[config.mk]
export PLATFORM = asap7
export DESIGN_NAME = regbank_wr_arbiter
export DESIGN_NICKNAME = d
export VERILOG_FILES = /design/src/rtl/regbank_pkg.sv /design/src/rtl/rr_pick.sv /design/src/rtl/regbank_wr_arbiter.sv
export SDC_FILE = /design/constraint.sdc
export NUM_CORES = 1
export LEC_CHECK = 0
export BUFFER_PORTS_ARGS = -buffer_cell BUFx2_ASAP7_75t_R
export CORE_UTILIZATION = 55
export CORNER = TC
export DETAILED_ROUTE_END_ITERATION = 8
export PLACE_DENSITY_LB_ADDON = 0.25
export RECOVER_POWER = 25
export SLEW_MARGIN = 0
export SYNTH_ARGS = -nofsm -noshare
export SYNTH_HDL_FRONTEND = slang
export SYNTH_SLANG_ARGS = --single-unit
export TNS_END_PERCENT = 1
[constraint.sdc]
# times in ps, capacitances in fF
create_clock -name clk -period 930 [get_ports clk]
set_input_delay 186 -clock clk [delete_from_list [all_inputs] [get_ports clk]]
set_output_delay 186 -clock clk [all_outputs]
set_load 5 [all_outputs]
[src/rtl/regbank_pkg.sv]
// rtl/regbank_pkg.sv - shared state type, default parameters and index helper for the bank write arbiter
package regbank_pkg;

   typedef enum logic {
      ST_IDLE   = 1'b0,
      ST_LOCKED = 1'b1
   } state_e;

   localparam int DEF_N        = 32;
   localparam int DEF_W        = 32;
   localparam int DEF_R        = 4;
   localparam int DEF_LOCK_MAX = 16;

   // Next requester index after i, wrapping at r.
   function automatic int wrap_inc(input int i, input int r);
      return (i + 1 >= r) ? 0 : i + 1;
   endfunction

endpackage

[src/rtl/rr_pick.sv]
// rtl/rr_pick.sv - rotating-priority search: first requester at or after ptr_i, ascending with wrap
module rr_pick #(
   parameter int  R  = 4,
   localparam int IW = $clog2(R)
) (
   input  logic [R-1:0]  req_i,
   input  logic [IW-1:0] ptr_i,
   output logic [R-1:0]  gnt_o,
   output logic [IW-1:0] idx_o
);

   always_comb begin
      int            j;
      logic [IW-1:0] jj;
      logic          found;
      gnt_o = '0;
      idx_o = '0;
      found = 1'b0;
      j     = 0;
      jj    = '0;
      for (int k = 0; k < R; k++) begin
         j = int'(ptr_i) + k;
         if (j >= R) begin
            j = j - R;
         end
         jj = IW'(j);
         if (!found && req_i[jj]) begin
            found     = 1'b1;
            gnt_o[jj] = 1'b1;
            idx_o     = jj;
         end
      end
   end

endmodule

[src/rtl/regbank_wr_arbiter.sv]
// rtl/regbank_wr_arbiter.sv - round-robin write arbiter with ownership lock feeding the register bank
module regbank_wr_arbiter
   import regbank_pkg::*;
#(
   parameter int  N        = DEF_N,
   parameter int  W        = DEF_W,
   parameter int  R        = DEF_R,
   parameter int  LOCK_MAX = DEF_LOCK_MAX,
   localparam int AW       = $clog2(N)
) (
   input  logic            clk,
   input  logic            rst_n,
   input  logic [R-1:0]    req,
   input  logic [R-1:0]    req_lock,
   input  logic [R*AW-1:0] req_addr,
   input  logic [R*W-1:0]  req_data,
   output logic [R-1:0]    gnt,
   output logic [AW-1:0]   reg_wr_cod,
   output logic            wr_en,
   output logic [W-1:0]    wr_data,
   output logic            lock_abort
);

   localparam int          IW    = $clog2(R);
   localparam int          CW    = $clog2(LOCK_MAX + 1);
   localparam logic [AW:0] N_LIM = N[AW:0];

   state_e        state_q, state_d;
   logic [IW-1:0] owner_q, owner_d;
   logic [IW-1:0] rr_ptr_q, rr_ptr_d;
   logic [CW-1:0] idle_cnt_q, idle_cnt_d;
   logic          wr_en_q, wr_en_d;
   logic [AW-1:0] wr_cod_q, wr_cod_d;
   logic [W-1:0]  wr_data_q, wr_data_d;
   logic          abort_q, abort_d;

   logic [R-1:0]  pick_gnt;
   logic [IW-1:0] pick_idx;
   logic [R-1:0]  gnt_c;
   logic [IW-1:0] xfer_idx;
   logic          xfer;
   logic          xfer_lock;
   logic [AW-1:0] xfer_addr;
   logic [W-1:0]  xfer_data;
   logic          addr_ok;

   logic [AW-1:0] addr_a [R];
   logic [W-1:0]  data_a [R];

   for (genvar g = 0; g < R; g++) begin : g_unpack
      assign addr_a[g] = req_addr[g*AW +: AW];
      assign data_a[g] = req_data[g*W +: W];
   end

   rr_pick #(
      .R (R)
   ) u_rr_pick (
      .req_i (req),
      .ptr_i (rr_ptr_q),
      .gnt_o (pick_gnt),
      .idx_o (pick_idx)
   );

   // Grant is a pure function of req and arbiter state; lock and payload never feed it.
   always_comb begin
      gnt_c    = '0;
      xfer_idx = pick_idx;
      if (state_q == ST_LOCKED) begin
         xfer_idx       = owner_q;
         gnt_c[owner_q] = req[owner_q];
      end else begin
         gnt_c = pick_gnt;
      end
      if (!rst_n) begin
         gnt_c = '0;
      end
   end

   assign xfer      = |(req & gnt_c);
   assign xfer_lock = req_lock[xfer_idx];
   assign xfer_addr = addr_a[xfer_idx];
   assign xfer_data = data_a[xfer_idx];
   assign addr_ok   = ({1'b0, xfer_addr} < N_LIM);

   always_comb begin
      state_d    = state_q;
      owner_d    = owner_q;
      rr_ptr_d   = rr_ptr_q;
      idle_cnt_d = idle_cnt_q;
      wr_en_d    = 1'b0;
      wr_cod_d   = wr_cod_q;
      wr_data_d  = wr_data_q;
      abort_d    = 1'b0;
      if (xfer) begin
         rr_ptr_d   = IW'(wrap_inc(int'(xfer_idx), R));
         idle_cnt_d = '0;
         if (xfer_lock) begin
            state_d = ST_LOCKED;
            owner_d = xfer_idx;
         end else begin
            state_d = ST_IDLE;
         end
         // Out-of-range addresses are acked but never reach the bank.
         if (addr_ok) begin
            wr_en_d   = 1'b1;
            wr_cod_d  = xfer_addr;
            wr_data_d = xfer_data;
         end
      end else if (state_q == ST_LOCKED) begin
         if (idle_cnt_q == CW'(LOCK_MAX - 1)) begin
            state_d    = ST_IDLE;
            idle_cnt_d = '0;
            abort_d    = 1'b1;
            rr_ptr_d   = IW'(wrap_inc(int'(owner_q), R));
         end else begin
            idle_cnt_d = idle_cnt_q + 1'b1;
         end
      end
   end

   always_ff @(posedge clk or negedge rst_n) begin
      if (!rst_n) begin
         state_q    <= ST_IDLE;
         owner_q    <= '0;
         rr_ptr_q   <= '0;
         idle_cnt_q <= '0;
         wr_en_q    <= 1'b0;
         wr_cod_q   <= '0;
         wr_data_q  <= '0;
         abort_q    <= 1'b0;
      end else begin
         state_q    <= state_d;
         owner_q    <= owner_d;
         rr_ptr_q   <= rr_ptr_d;
         idle_cnt_q <= idle_cnt_d;
         wr_en_q    <= wr_en_d;
         wr_cod_q   <= wr_cod_d;
         wr_data_q  <= wr_data_d;
         abort_q    <= abort_d;
      end
   end

   assign gnt        = gnt_c;
   assign reg_wr_cod = wr_cod_q;
   assign wr_en      = wr_en_q;
   assign wr_data    = wr_data_q;
   assign lock_abort = abort_q;

endmodule
==> results of run 1 <==
[cell type report]
type                            count  area, um2
Clock buffer                        7     0.7873
Inverter                          127      5.642
Timing Repair Buffer              205      15.08
Tap cell                           78      2.274
Fill cell                         627      33.69
Tie cell                           49      2.143
Sequential cell                    49      18.57
Multi-Input combinational cell    307      35.41
Clock inverter                      1     0.1166
[cell usage after synthesis (all sizes together), types with 3 or more instances]
library cell,count,share of area
AND2,12,0.016
AND3,7,0.0094
AND4,3,0.0047
AO21,45,0.069
AO32,3,0.0054
AOI211,37,0.099
BUF,55,0.083
DFFASRHQN,49,0.29
INV,127,0.087
NAND2,5,0.0067
NOR2,4,0.0054
OA21,6,0.0094
OA211,44,0.079
OAI21,44,0.079
OR3,6,0.0081
OR4,77,0.12
[routing by layer]
| metal | global-route usage | part of all wire | vias up |
|---|---|---|---|
| M7 | 0 | 0 | - |
| M6 | 0 | 0 | 0 |
| M5 | 0.05439 | 0.082 | 0 |
| M4 | 0.03456 | 0.14 | 157 |
| M3 | 0.2369 | 0.46 | 548 |
| M2 | 0.2697 | 0.31 | 3075 |
| M1 | - | - | 2253 |
[power breakdown]
group	switching, mW	internal [mW]	total [mW]
combinational	0.262	0.197	0.459
sequential	0.0173	0.106	0.123
clock	0.0212	0.0161	0.0373
total	0.301	0.319	0.619
[critical path: stages]
cell	delay, ps
BUFx2	102
AND5x1	63
OR3x1	34
BUFx2	36
[flip-flops by register name, summed over array words and instances, names as in the netlist]
name / cells
idle_cnt_q: 5
lock_abort: 1
state_q: 1
owner_q: 2
wr_en: 1
rr_ptr_q: 2
reg_wr_cod: 5
wr_data: 32
[cell families (layout without fill, tap and decap cells)]
family          count (synthesis)  after routing
compound gates                185            185
xor+xnor                        2              2
buf+inv                       182            340
flops                          49             49
other cells                     1             49
simple gates                  120            120
[layout by cell type (no fill, tap or decap), drive strengths merged]
cell type	instances
AND5	2
BUF	212
AOI211	37
AO32	3
AO22	1
OA211	44
XOR2	2
AOI22	2
OR4	77
DFFASRHQN	49
NOR3	2
NOR2	4
INV	128
AND2	12
AO21	45
TIEHI	49
AND3	7
AOI221	1
AOI21	1
AO221	1
OR2	2
NAND2	5
OR3	6
AND4	3
OA21	6
OAI21	44
[worst min path at each step]
| stage | start | end | cells past startpoint |
|---|---|---|---|
| after floorplan | idle_cnt_q[3] | idle_cnt_q[3] | 2 |
| after global placement | idle_cnt_q[3] | idle_cnt_q[3] | 2 |
| after detailed placement | idle_cnt_q[3] | idle_cnt_q[3] | 2 |
| after CTS | idle_cnt_q[3] | idle_cnt_q[3] | 2 |
| after global routing | idle_cnt_q[3] | idle_cnt_q[3] | 2 |
| final | idle_cnt_q[3] | idle_cnt_q[3] | 2 |
==> run_results.csv, run 1 <==
group,metric,value,unit
logic_synthesis,avgSynthCellArea,0.1207,um2
worst_setup_path,path_class,"in -> out",
floorplanning,core,113.7,um2
place,placedCellCount,815,
logic_synthesis,synth-async-reset-ratio,1.000,
sta,fmax,1623,MHz
worst_setup_path,crit_path_start_kind,"input port",
logic_synthesis,synthAdderAreaFrac,0,
route,wl_m4,243,um
worst_setup_path,crit_start,"rst_n",
logic_synthesis,synth-simple-area-share,0.1844,
global_route,grt_max_degree,77,
logic_synthesis,ys_warn_count,1,
clocking,hold_buffers,0,
sta,period_minus_slack,616.2,ps
final_layout,fin_util,0.7037,
clocking,cts_max_level,2,
clocking,path_clk_slew,30,ps
floorplanning,start_util,0.5722,
sta,fin_worst_skew,4.347,ps
place,dp_worst_setup_slack,287.8,ps
route,first_pass_iters,3,
route,wl_m2,536,um
job,drv_cap,0,
final_layout,nNetsFinal,902,
logic_synthesis,synth_xor_area_frac,0.004929,
route,wl,1716,um
sta,period_share,0.6626,
logic_synthesis,syn_area,65.07,um2
logic_synthesis,ys_types,34,
outcome,outcome,"finished, final reports clean",
sta,rsz0062_at_grt,"false",
clocking,cts_made_buffers,5,
pwr,p_leak,52.56,nW
sta,final_hold_viol_count,0,
final_layout,design_area,80.03,um2
logic_synthesis,synth-main-ff-cell,"DFFASRHQNx1",
place,dp_hpwl,1247,um
pwr,power_density,7738,nW/um2
worst_setup_path,setup.worst_path.end_class,"output port",
clocking,clock_path_buffers,2,
sta,setup_viol_count_final,0,
global_route,grt_pass1_vias,5715,
worst_setup_path,rr_startpoint,"state_q",
sta,relSlewSlack,0.2047,
clocking,clockRootBuffer,"BUFx4",
global_route,grt_pass1_wl,2672,um
place,portBuffers,200,
route,drc,0,
floorplanning,io_pins,201,
sta,worst_hold_slack,69.09,ps
worst_setup_path,rr_worst_depth,8,
place,gp_congestion,0.5483,
route,drtIter0Drc,149,
logic_synthesis,synth_comb_area_leader,"compound AO/OA/AOI/OAI gates",
route,antenna_left,0,
global_route,track_usage,0.1213,
sta,fin_tns_setup,0,ps
pwr,irDropWorstVdd,0.003126,V
clocking,cts_tree,"built",
sta,worst_pin_slew,254.5,ps
worst_setup_path,path_max_fanout,56,
worst_setup_path,arrival,430,ps
worst_setup_path,critical_path.endpoint,"gnt[2]",
floorplanning,rows,39,
route,vias,6033,
worst_setup_path,r2r-end,"wr_data[16]",
pwr,total_power,619.3,uW
sta,fin_ws,313.8,ps
final_layout,drive_gt1_frac,0.4349,
worst_setup_path,cp.required,744,ps
floorplanning,die_w,12.88,um
place,placed_cell_area,79.13,um2
logic_synthesis,ys_seq_area_frac,0.2855,
clocking,cts.sinks,49,
logic_synthesis,synth-seq-cells,49,
logic_synthesis,synth_compound_area_frac,0.3549,
clocking,post_cts_resize_count,0,
route,routed-wl-m3,795,um
final_layout,area_growth,22.99,%
final_layout,n_antenna_cell,0,
worst_setup_path,rrSetupSlack,419,ps
final_layout,stdcell_count,823,
logic_synthesis,syn_inst,539,
min_path,hold_path.class,"reg -> reg",
route,post_drt_wl_per_cell,2.085,um
clocking,post-cts-setup-buffer-count,0,
floorplanning,die_area,165.8,um2
floorplanning,die_h,12.88,um
route,vias_per_cell,7.330,
sta,drv_slew,0,
clocking,clk_latency,59,ps
global_route,grt_remaining_overflow,0,
No activity file was read; power rests on OpenSTA's default activity.
==> inputs of run 2 (changes only) <==
--- a/config.mk
+++ b/config.mk
@@ -6,7 +6,7 @@
 export NUM_CORES = 1
 export LEC_CHECK = 0
 export BUFFER_PORTS_ARGS = -buffer_cell BUFx2_ASAP7_75t_R
-export CORE_UTILIZATION = 55
+export CORE_UTILIZATION = 51
 export CORNER = TC
 export DETAILED_ROUTE_END_ITERATION = 8
 export PLACE_DENSITY_LB_ADDON = 0.25
==> constraint.sdc (replaced) <==
# times in ps, capacitances in fF
create_clock -name clk -period 635 [get_ports clk]
set_input_delay 127 -clock clk [delete_from_list [all_inputs] [get_ports clk]]
set_output_delay 127 -clock clk [all_outputs]
set_load 5 [all_outputs]
==> run_results.csv, run 2 (synthesis results as in run 1) <==
group,metric,value,unit
route,drc,0,
min_path,hold_path.class,"reg -> reg",
final_layout,final_common_cell,"BUFx2",
clocking,cts_tree,"built",
final_layout,largest_reg_flops,32,
floorplanning,io_pins,201,
global_route,grt_pass1_vias,5793,
worst_setup_path,rr_worst_depth,9,
worst_setup_path,cp.required,676,ps
worst_setup_path,path_depth,9,
outcome,outcome,"finished, final reports clean",
worst_setup_path,setup.worst_path.end_class,"register",
worst_setup_path,path_max_fanout,77,
floorplanning,die_area,176.8,um2
place,gp_congestion,0.5515,
clocking,clock_path_buffers,2,
sta,worst_pin_slew,235.7,ps
clocking,cts_made_buffers,5,
route,wl_m4,196,um
worst_setup_path,rrSetupSlack,140,ps
job,drv_cap,0,
sta,relSlewSlack,0.2635,
route,vias,6043,
sta,fmax,2021,MHz
pwr,switchingPower,435.0,uW
route,vias_per_cell,7.281,
global_route,grt_remaining_overflow,0,
final_layout,nNetsFinal,905,
route,wl,1727,um
worst_setup_path,cp_slowest_cell,"DFFASRHQNx1",
clocking,clockRootBuffer,"BUFx4",
worst_setup_path,path_class,"reg -> reg",
floorplanning,core,124.3,um2
final_layout,final_cell_mix,"202 x BUFx2, 122 x INVx1, 77 x OR4x1",
worst_setup_path,cpPeakStageDelay,102,ps
pwr,p_int,472.4,uW
sta,period_share,0.7791,
final_layout,fin_util,0.6487,
pwr,comb_power_share,0.737,
route,antenna_left,0,
route,first_pass_iters,4,
worst_setup_path,critPathTopFamily,"compound AO/OA/AOI/OAI gates",
sta,fin_tns_setup,0,ps
final_layout,fillers,723,
final_layout,area_growth,23.95,%
sta,rsz0062_at_grt,"false",
floorplanning,die_h,13.30,um
clocking,path_clk_slew,26,ps
clocking,clk_latency,60,ps
pwr,clock_power_share,0.065,
pwr,seqPwrFrac,0.198,
pwr,p_leak,53.47,nW
clocking,hold_buffers,0,
pwr,power_density,11250,nW/um2
final_layout,drive_gt1_frac,0.4372,
floorplanning,rows,41,
worst_setup_path,cp_num_buf_inv,3,
pwr,switching_share,0.4793,
place,dp_hpwl,1257,um
sta,fin_worst_skew,4.907,ps
route,post_drt_wl_per_cell,2.081,um
sta,final_hold_viol_count,0,
worst_setup_path,arrival,536,ps
sta,setup_viol_count_final,0,
min_path,holdPathStages,2,
floorplanning,start_util,0.5233,
worst_setup_path,crit_path_start_kind,"register",
global_route,grt_max_degree,78,
floorplanning,die_w,13.30,um
global_route,grt_pass1_wl,2741,um
final_layout,regArea,18.57,um2
pwr,irDropWorstVdd,0.005206,V
worst_setup_path,path_cells,"INVx1 > AO21x1 > AOI221x1 > BUFx6f > NOR3x1 > BUFx3 > OA211x2 > AOI211x1 > AO21x2",
global_route,track_usage,0.1167,
place,portBuffers,200,
clocking,cts_max_level,2,
final_layout,multi_input_area,35.41,um2
route,routed-wl-m3,791,um
clocking,post-cts-setup-buffer-count,0,
clocking,post_cts_resize_count,0,
route,wl_m2,589,um
route,drtIter0Drc,111,
sta,drv_slew,0,
clocking,cts.sinks,49,
final_layout,n_antenna_cell,0,
sta,period_minus_slack,494.7,ps
==> run 2: cell types whose count changed in the layout (fill, tap and decap cells not counted) <==
cell    previous run  this run
BUFx2            201       202
BUFx6f             1         4
INVx6              1         0
BUFx3              4         3
BUFx10             1         2
==> run 2: power groups by stage <==
stage	Clock, mW	Combinational (mW)	Sequential (mW)
after floorplan	0	0.624	0.174
after detailed placement	0	0.668	0.183
final	0.0587	0.669	0.180
after CTS	0.0591	0.670	0.180
after global routing	0.0618	0.700	0.182
after global placement	0	0.661	0.182
==> run 2: cell type report <==
cell class	count	area share
timing repair buffer	208	0.1922
sequential	49	0.2303
tie	49	0.02657
tap	82	0.02965
inverter	127	0.06996
multi-input combinational	307	0.4391
clock buffer	8	0.01229
==> run 2: through the flow <==
stage,cell area [um2],hold WS (ps),instances,power (mW),setup WS (ps)
after floorplan,67.17,67.68,587,0.7980,249.9
after global placement,79.68,70.55,822,0.8432,143.1
after detailed placement,79.68,71.25,822,0.8503,136.4
after CTS,80.67,70.63,830,0.9092,160.8
after global routing,80.66,72.35,830,0.9437,133.6
final,80.66,69.80,830,0.9074,140.3
==> run 2: tightest hold or removal path, stage by stage, from the launching register on <==
cell and delay [ps]:
DFFASRHQNx1 61, NAND2x1 11, AND3x1 16
==> run 2: metal layers <==
layer	vias to the layer above	part of all wire	GRT usage
M7	-	0	0
M3	550	0.46	0.2217
M6	0	0	0
M5	0	0.087	0.05937
M2	3090	0.34	0.2671
M4	144	0.11	0.02887
M1	2259	-	-
==> run 2: final timing paths <==
check,start,to
max,rr_ptr_q[1],wr_data[12]
min,idle_cnt_q[3],idle_cnt_q[3]
max reg2reg,rr_ptr_q[1],wr_data[12]
min reg2reg,idle_cnt_q[3],idle_cnt_q[3]
max in group asynchronous,rst_n,idle_cnt_q[4]
min in group asynchronous,rst_n,wr_data[13]
==> inputs of run 3 (changes only) <==
--- a/config.mk
+++ b/config.mk
@@ -6,7 +6,7 @@
 export NUM_CORES = 1
 export LEC_CHECK = 0
 export BUFFER_PORTS_ARGS = -buffer_cell BUFx2_ASAP7_75t_R
-export CORE_UTILIZATION = 51
+export CORE_UTILIZATION = 46
 export CORNER = TC
 export DETAILED_ROUTE_END_ITERATION = 8
 export PLACE_DENSITY_LB_ADDON = 0.25
==> constraint.sdc (replaced) <==
# times in ps, capacitances in fF
create_clock -name clk -period 440 [get_ports clk]
set_input_delay 88 -clock clk [delete_from_list [all_inputs] [get_ports clk]]
set_output_delay 88 -clock clk [all_outputs]
set_load 5 [all_outputs]
==> run_results.csv, run 3 (synthesis results as in run 1) <==
group,metric,value,unit
route,wl_m2,605,um
route,drtIter0Drc,159,
sta,fin_tns_setup,0,ps
sta,worst_hold_slack,34.33,ps
sta,setup_viol_count_final,0,
final_layout,largest_reg_flops,32,
place,portBuffers,200,
outcome,outcome,"finished, final reports clean",
route,wl,1729,um
global_route,use_m4,0.03160,
sta,worst_pin_slew,171.7,ps
clocking,clock_path_buffers,2,
sta,period_minus_slack,435.0,ps
job,drv_cap,0,
clocking,cts_max_level,2,
worst_setup_path,arrival,490,ps
clocking,post_cts_resize_count,0,
global_route,grt_pass1_wl,2733,um
worst_setup_path,cp.required,495,ps
route,drc,0,
final_layout,nNetsFinal,909,
clocking,path_clk_slew,26,ps
worst_setup_path,setup.worst_path.end_class,"register",
route,vias_per_cell,7.174,
route,wl_m4,190,um
clocking,cts.sinks,49,
clocking,clk_latency,59,ps
sta,fin_ws,5.023,ps
sta,drv_slew,0,
worst_setup_path,critical_path.endpoint,"owner_q[0]",
sta,fin_worst_skew,3.311,ps
clocking,hold_buffers,0,
global_route,grt_remaining_overflow,0,
worst_setup_path,path_max_fanout,76,
floorplanning,die_area,193.0,um2
final_layout,final_common_cell,"BUFx2",
place,dp_hpwl,1276,um
pwr,power_density,16140,nW/um2
pwr,irDropWorstVdd,0.005961,V
worst_setup_path,rr_worst_depth,8,
min_path,hold_path.class,"in -> async",
sta,fmax,2299,MHz
route,first_pass_iters,4,
sta,period_share,0.9886,
final_layout,fillers,782,
worst_setup_path,crit_path_start_kind,"register",
clocking,cts_tree,"built",
route,post_drt_wl_per_cell,2.066,um
sta,relSlewSlack,0.4633,
worst_setup_path,rrSetupSlack,5,ps
global_route,grt_max_degree,77,
final_layout,n_antenna_cell,0,
final_layout,fin_util,0.5900,
floorplanning,die_w,13.89,um
global_route,track_usage,0.1082,
worst_setup_path,crit_start,"rr_ptr_q[1]",
worst_setup_path,path_class,"reg -> reg",
floorplanning,core,137.3,um2
place,dp_worst_setup_slack,45.90,ps
final_layout,drive_gt1_frac,0.4394,
floorplanning,io_pins,201,
floorplanning,die_h,13.89,um
global_route,use_m3,0.2028,
route,routed-wl-m3,794,um
clocking,cts_made_buffers,5,
floorplanning,start_util,0.4739,
route,antenna_left,0,
final_layout,area_growth,24.49,%
global_route,busiest_layer,"M2",
global_route,m2_usage,0.2453,
sta,final_hold_viol_count,0,
final_layout,final_cell_mix,"202 x BUFx2, 122 x INVx1, 77 x OR4x1",
clocking,clockRootBuffer,"BUFx4",
place,gp_congestion,0.5675,
sta,rsz0062_at_grt,"false",
floorplanning,rows,43,
worst_setup_path,rr_startpoint,"rr_ptr_q[1]",
route,vias,6005,
worst_setup_path,r2r-end,"owner_q[0]",
global_route,grt_pass1_vias,5706,
pwr,p_leak,53.79,nW
clocking,post-cts-setup-buffer-count,0,
## run 3: cell types whose count changed in the layout (fill, tap and decap cells not counted), sizes merged
| cell | previous run | this run |
|---|---|---|
| BUF | 216 | 219 |
## run 3: area by class of cell
cell class	count	area, um2	area share
flip-flops and latches	49	18.57	0.2293
clock buffers	7	0.7582	0.009359
tie cells	49	2.143	0.02646
multi-input cells	307	35.41	0.4372
well taps	86	2.508	0.03096
repair buffers	212	15.97	0.1971
inverters	127	5.642	0.06965
## run 3: per-layer routing
layer | vias to the layer above | part of all wire
M7 | - | 0
M6 | 0 | 0
M5 | 0 | 0.080
M4 | 143 | 0.11
M3 | 518 | 0.46
M2 | 3078 | 0.35
M1 | 2266 | -
## run 3: worst min-delay path by stage
| stage | to | depth (start not counted) |
|---|---|---|
| 2_1_floorplan | idle_cnt_q[0] | 0 |
| 3_3_place_gp | idle_cnt_q[3] | 2 |
| 3_5_place_dp | idle_cnt_q[3] | 2 |
| 4_1_cts | wr_data[28] | 1 |
| 5_1_grt | wr_data[28] | 1 |
| 6_report | wr_data[28] | 1 |
## run 3: worst max-delay path: stages, from the launching register on
cell	delay [ps]
DFFASRHQNx1	100
INVx1	39
AO21x1	25
AOI221x1	27
BUFx6f	43
OR3x1	62
OA21x2	28
OA211x2	32
AO21x2	25
## run 3: power by group
part / leakage [nW] / internal (mW) / switching (mW) / total, mW
clock network: 0.904 / 0.0305 / 0.0404 / 0.0710
registers: 8.36 / 0.224 / 0.0333 / 0.257
logic: 44.5 / 0.424 / 0.556 / 0.979
total: 53.8 / 0.678 / 0.629 / 1.31
## run 3: through the flow
stage / cell area, um2 / power, mW / std cells
final: 81.01 / 1.307 / 837
after global routing: 81.01 / 1.360 / 837
after CTS: 81.02 / 1.311 / 837
after detailed placement: 80.26 / 1.238 / 830
after global placement: 80.26 / 1.228 / 830
after floorplan: 67.17 / 1.152 / 587
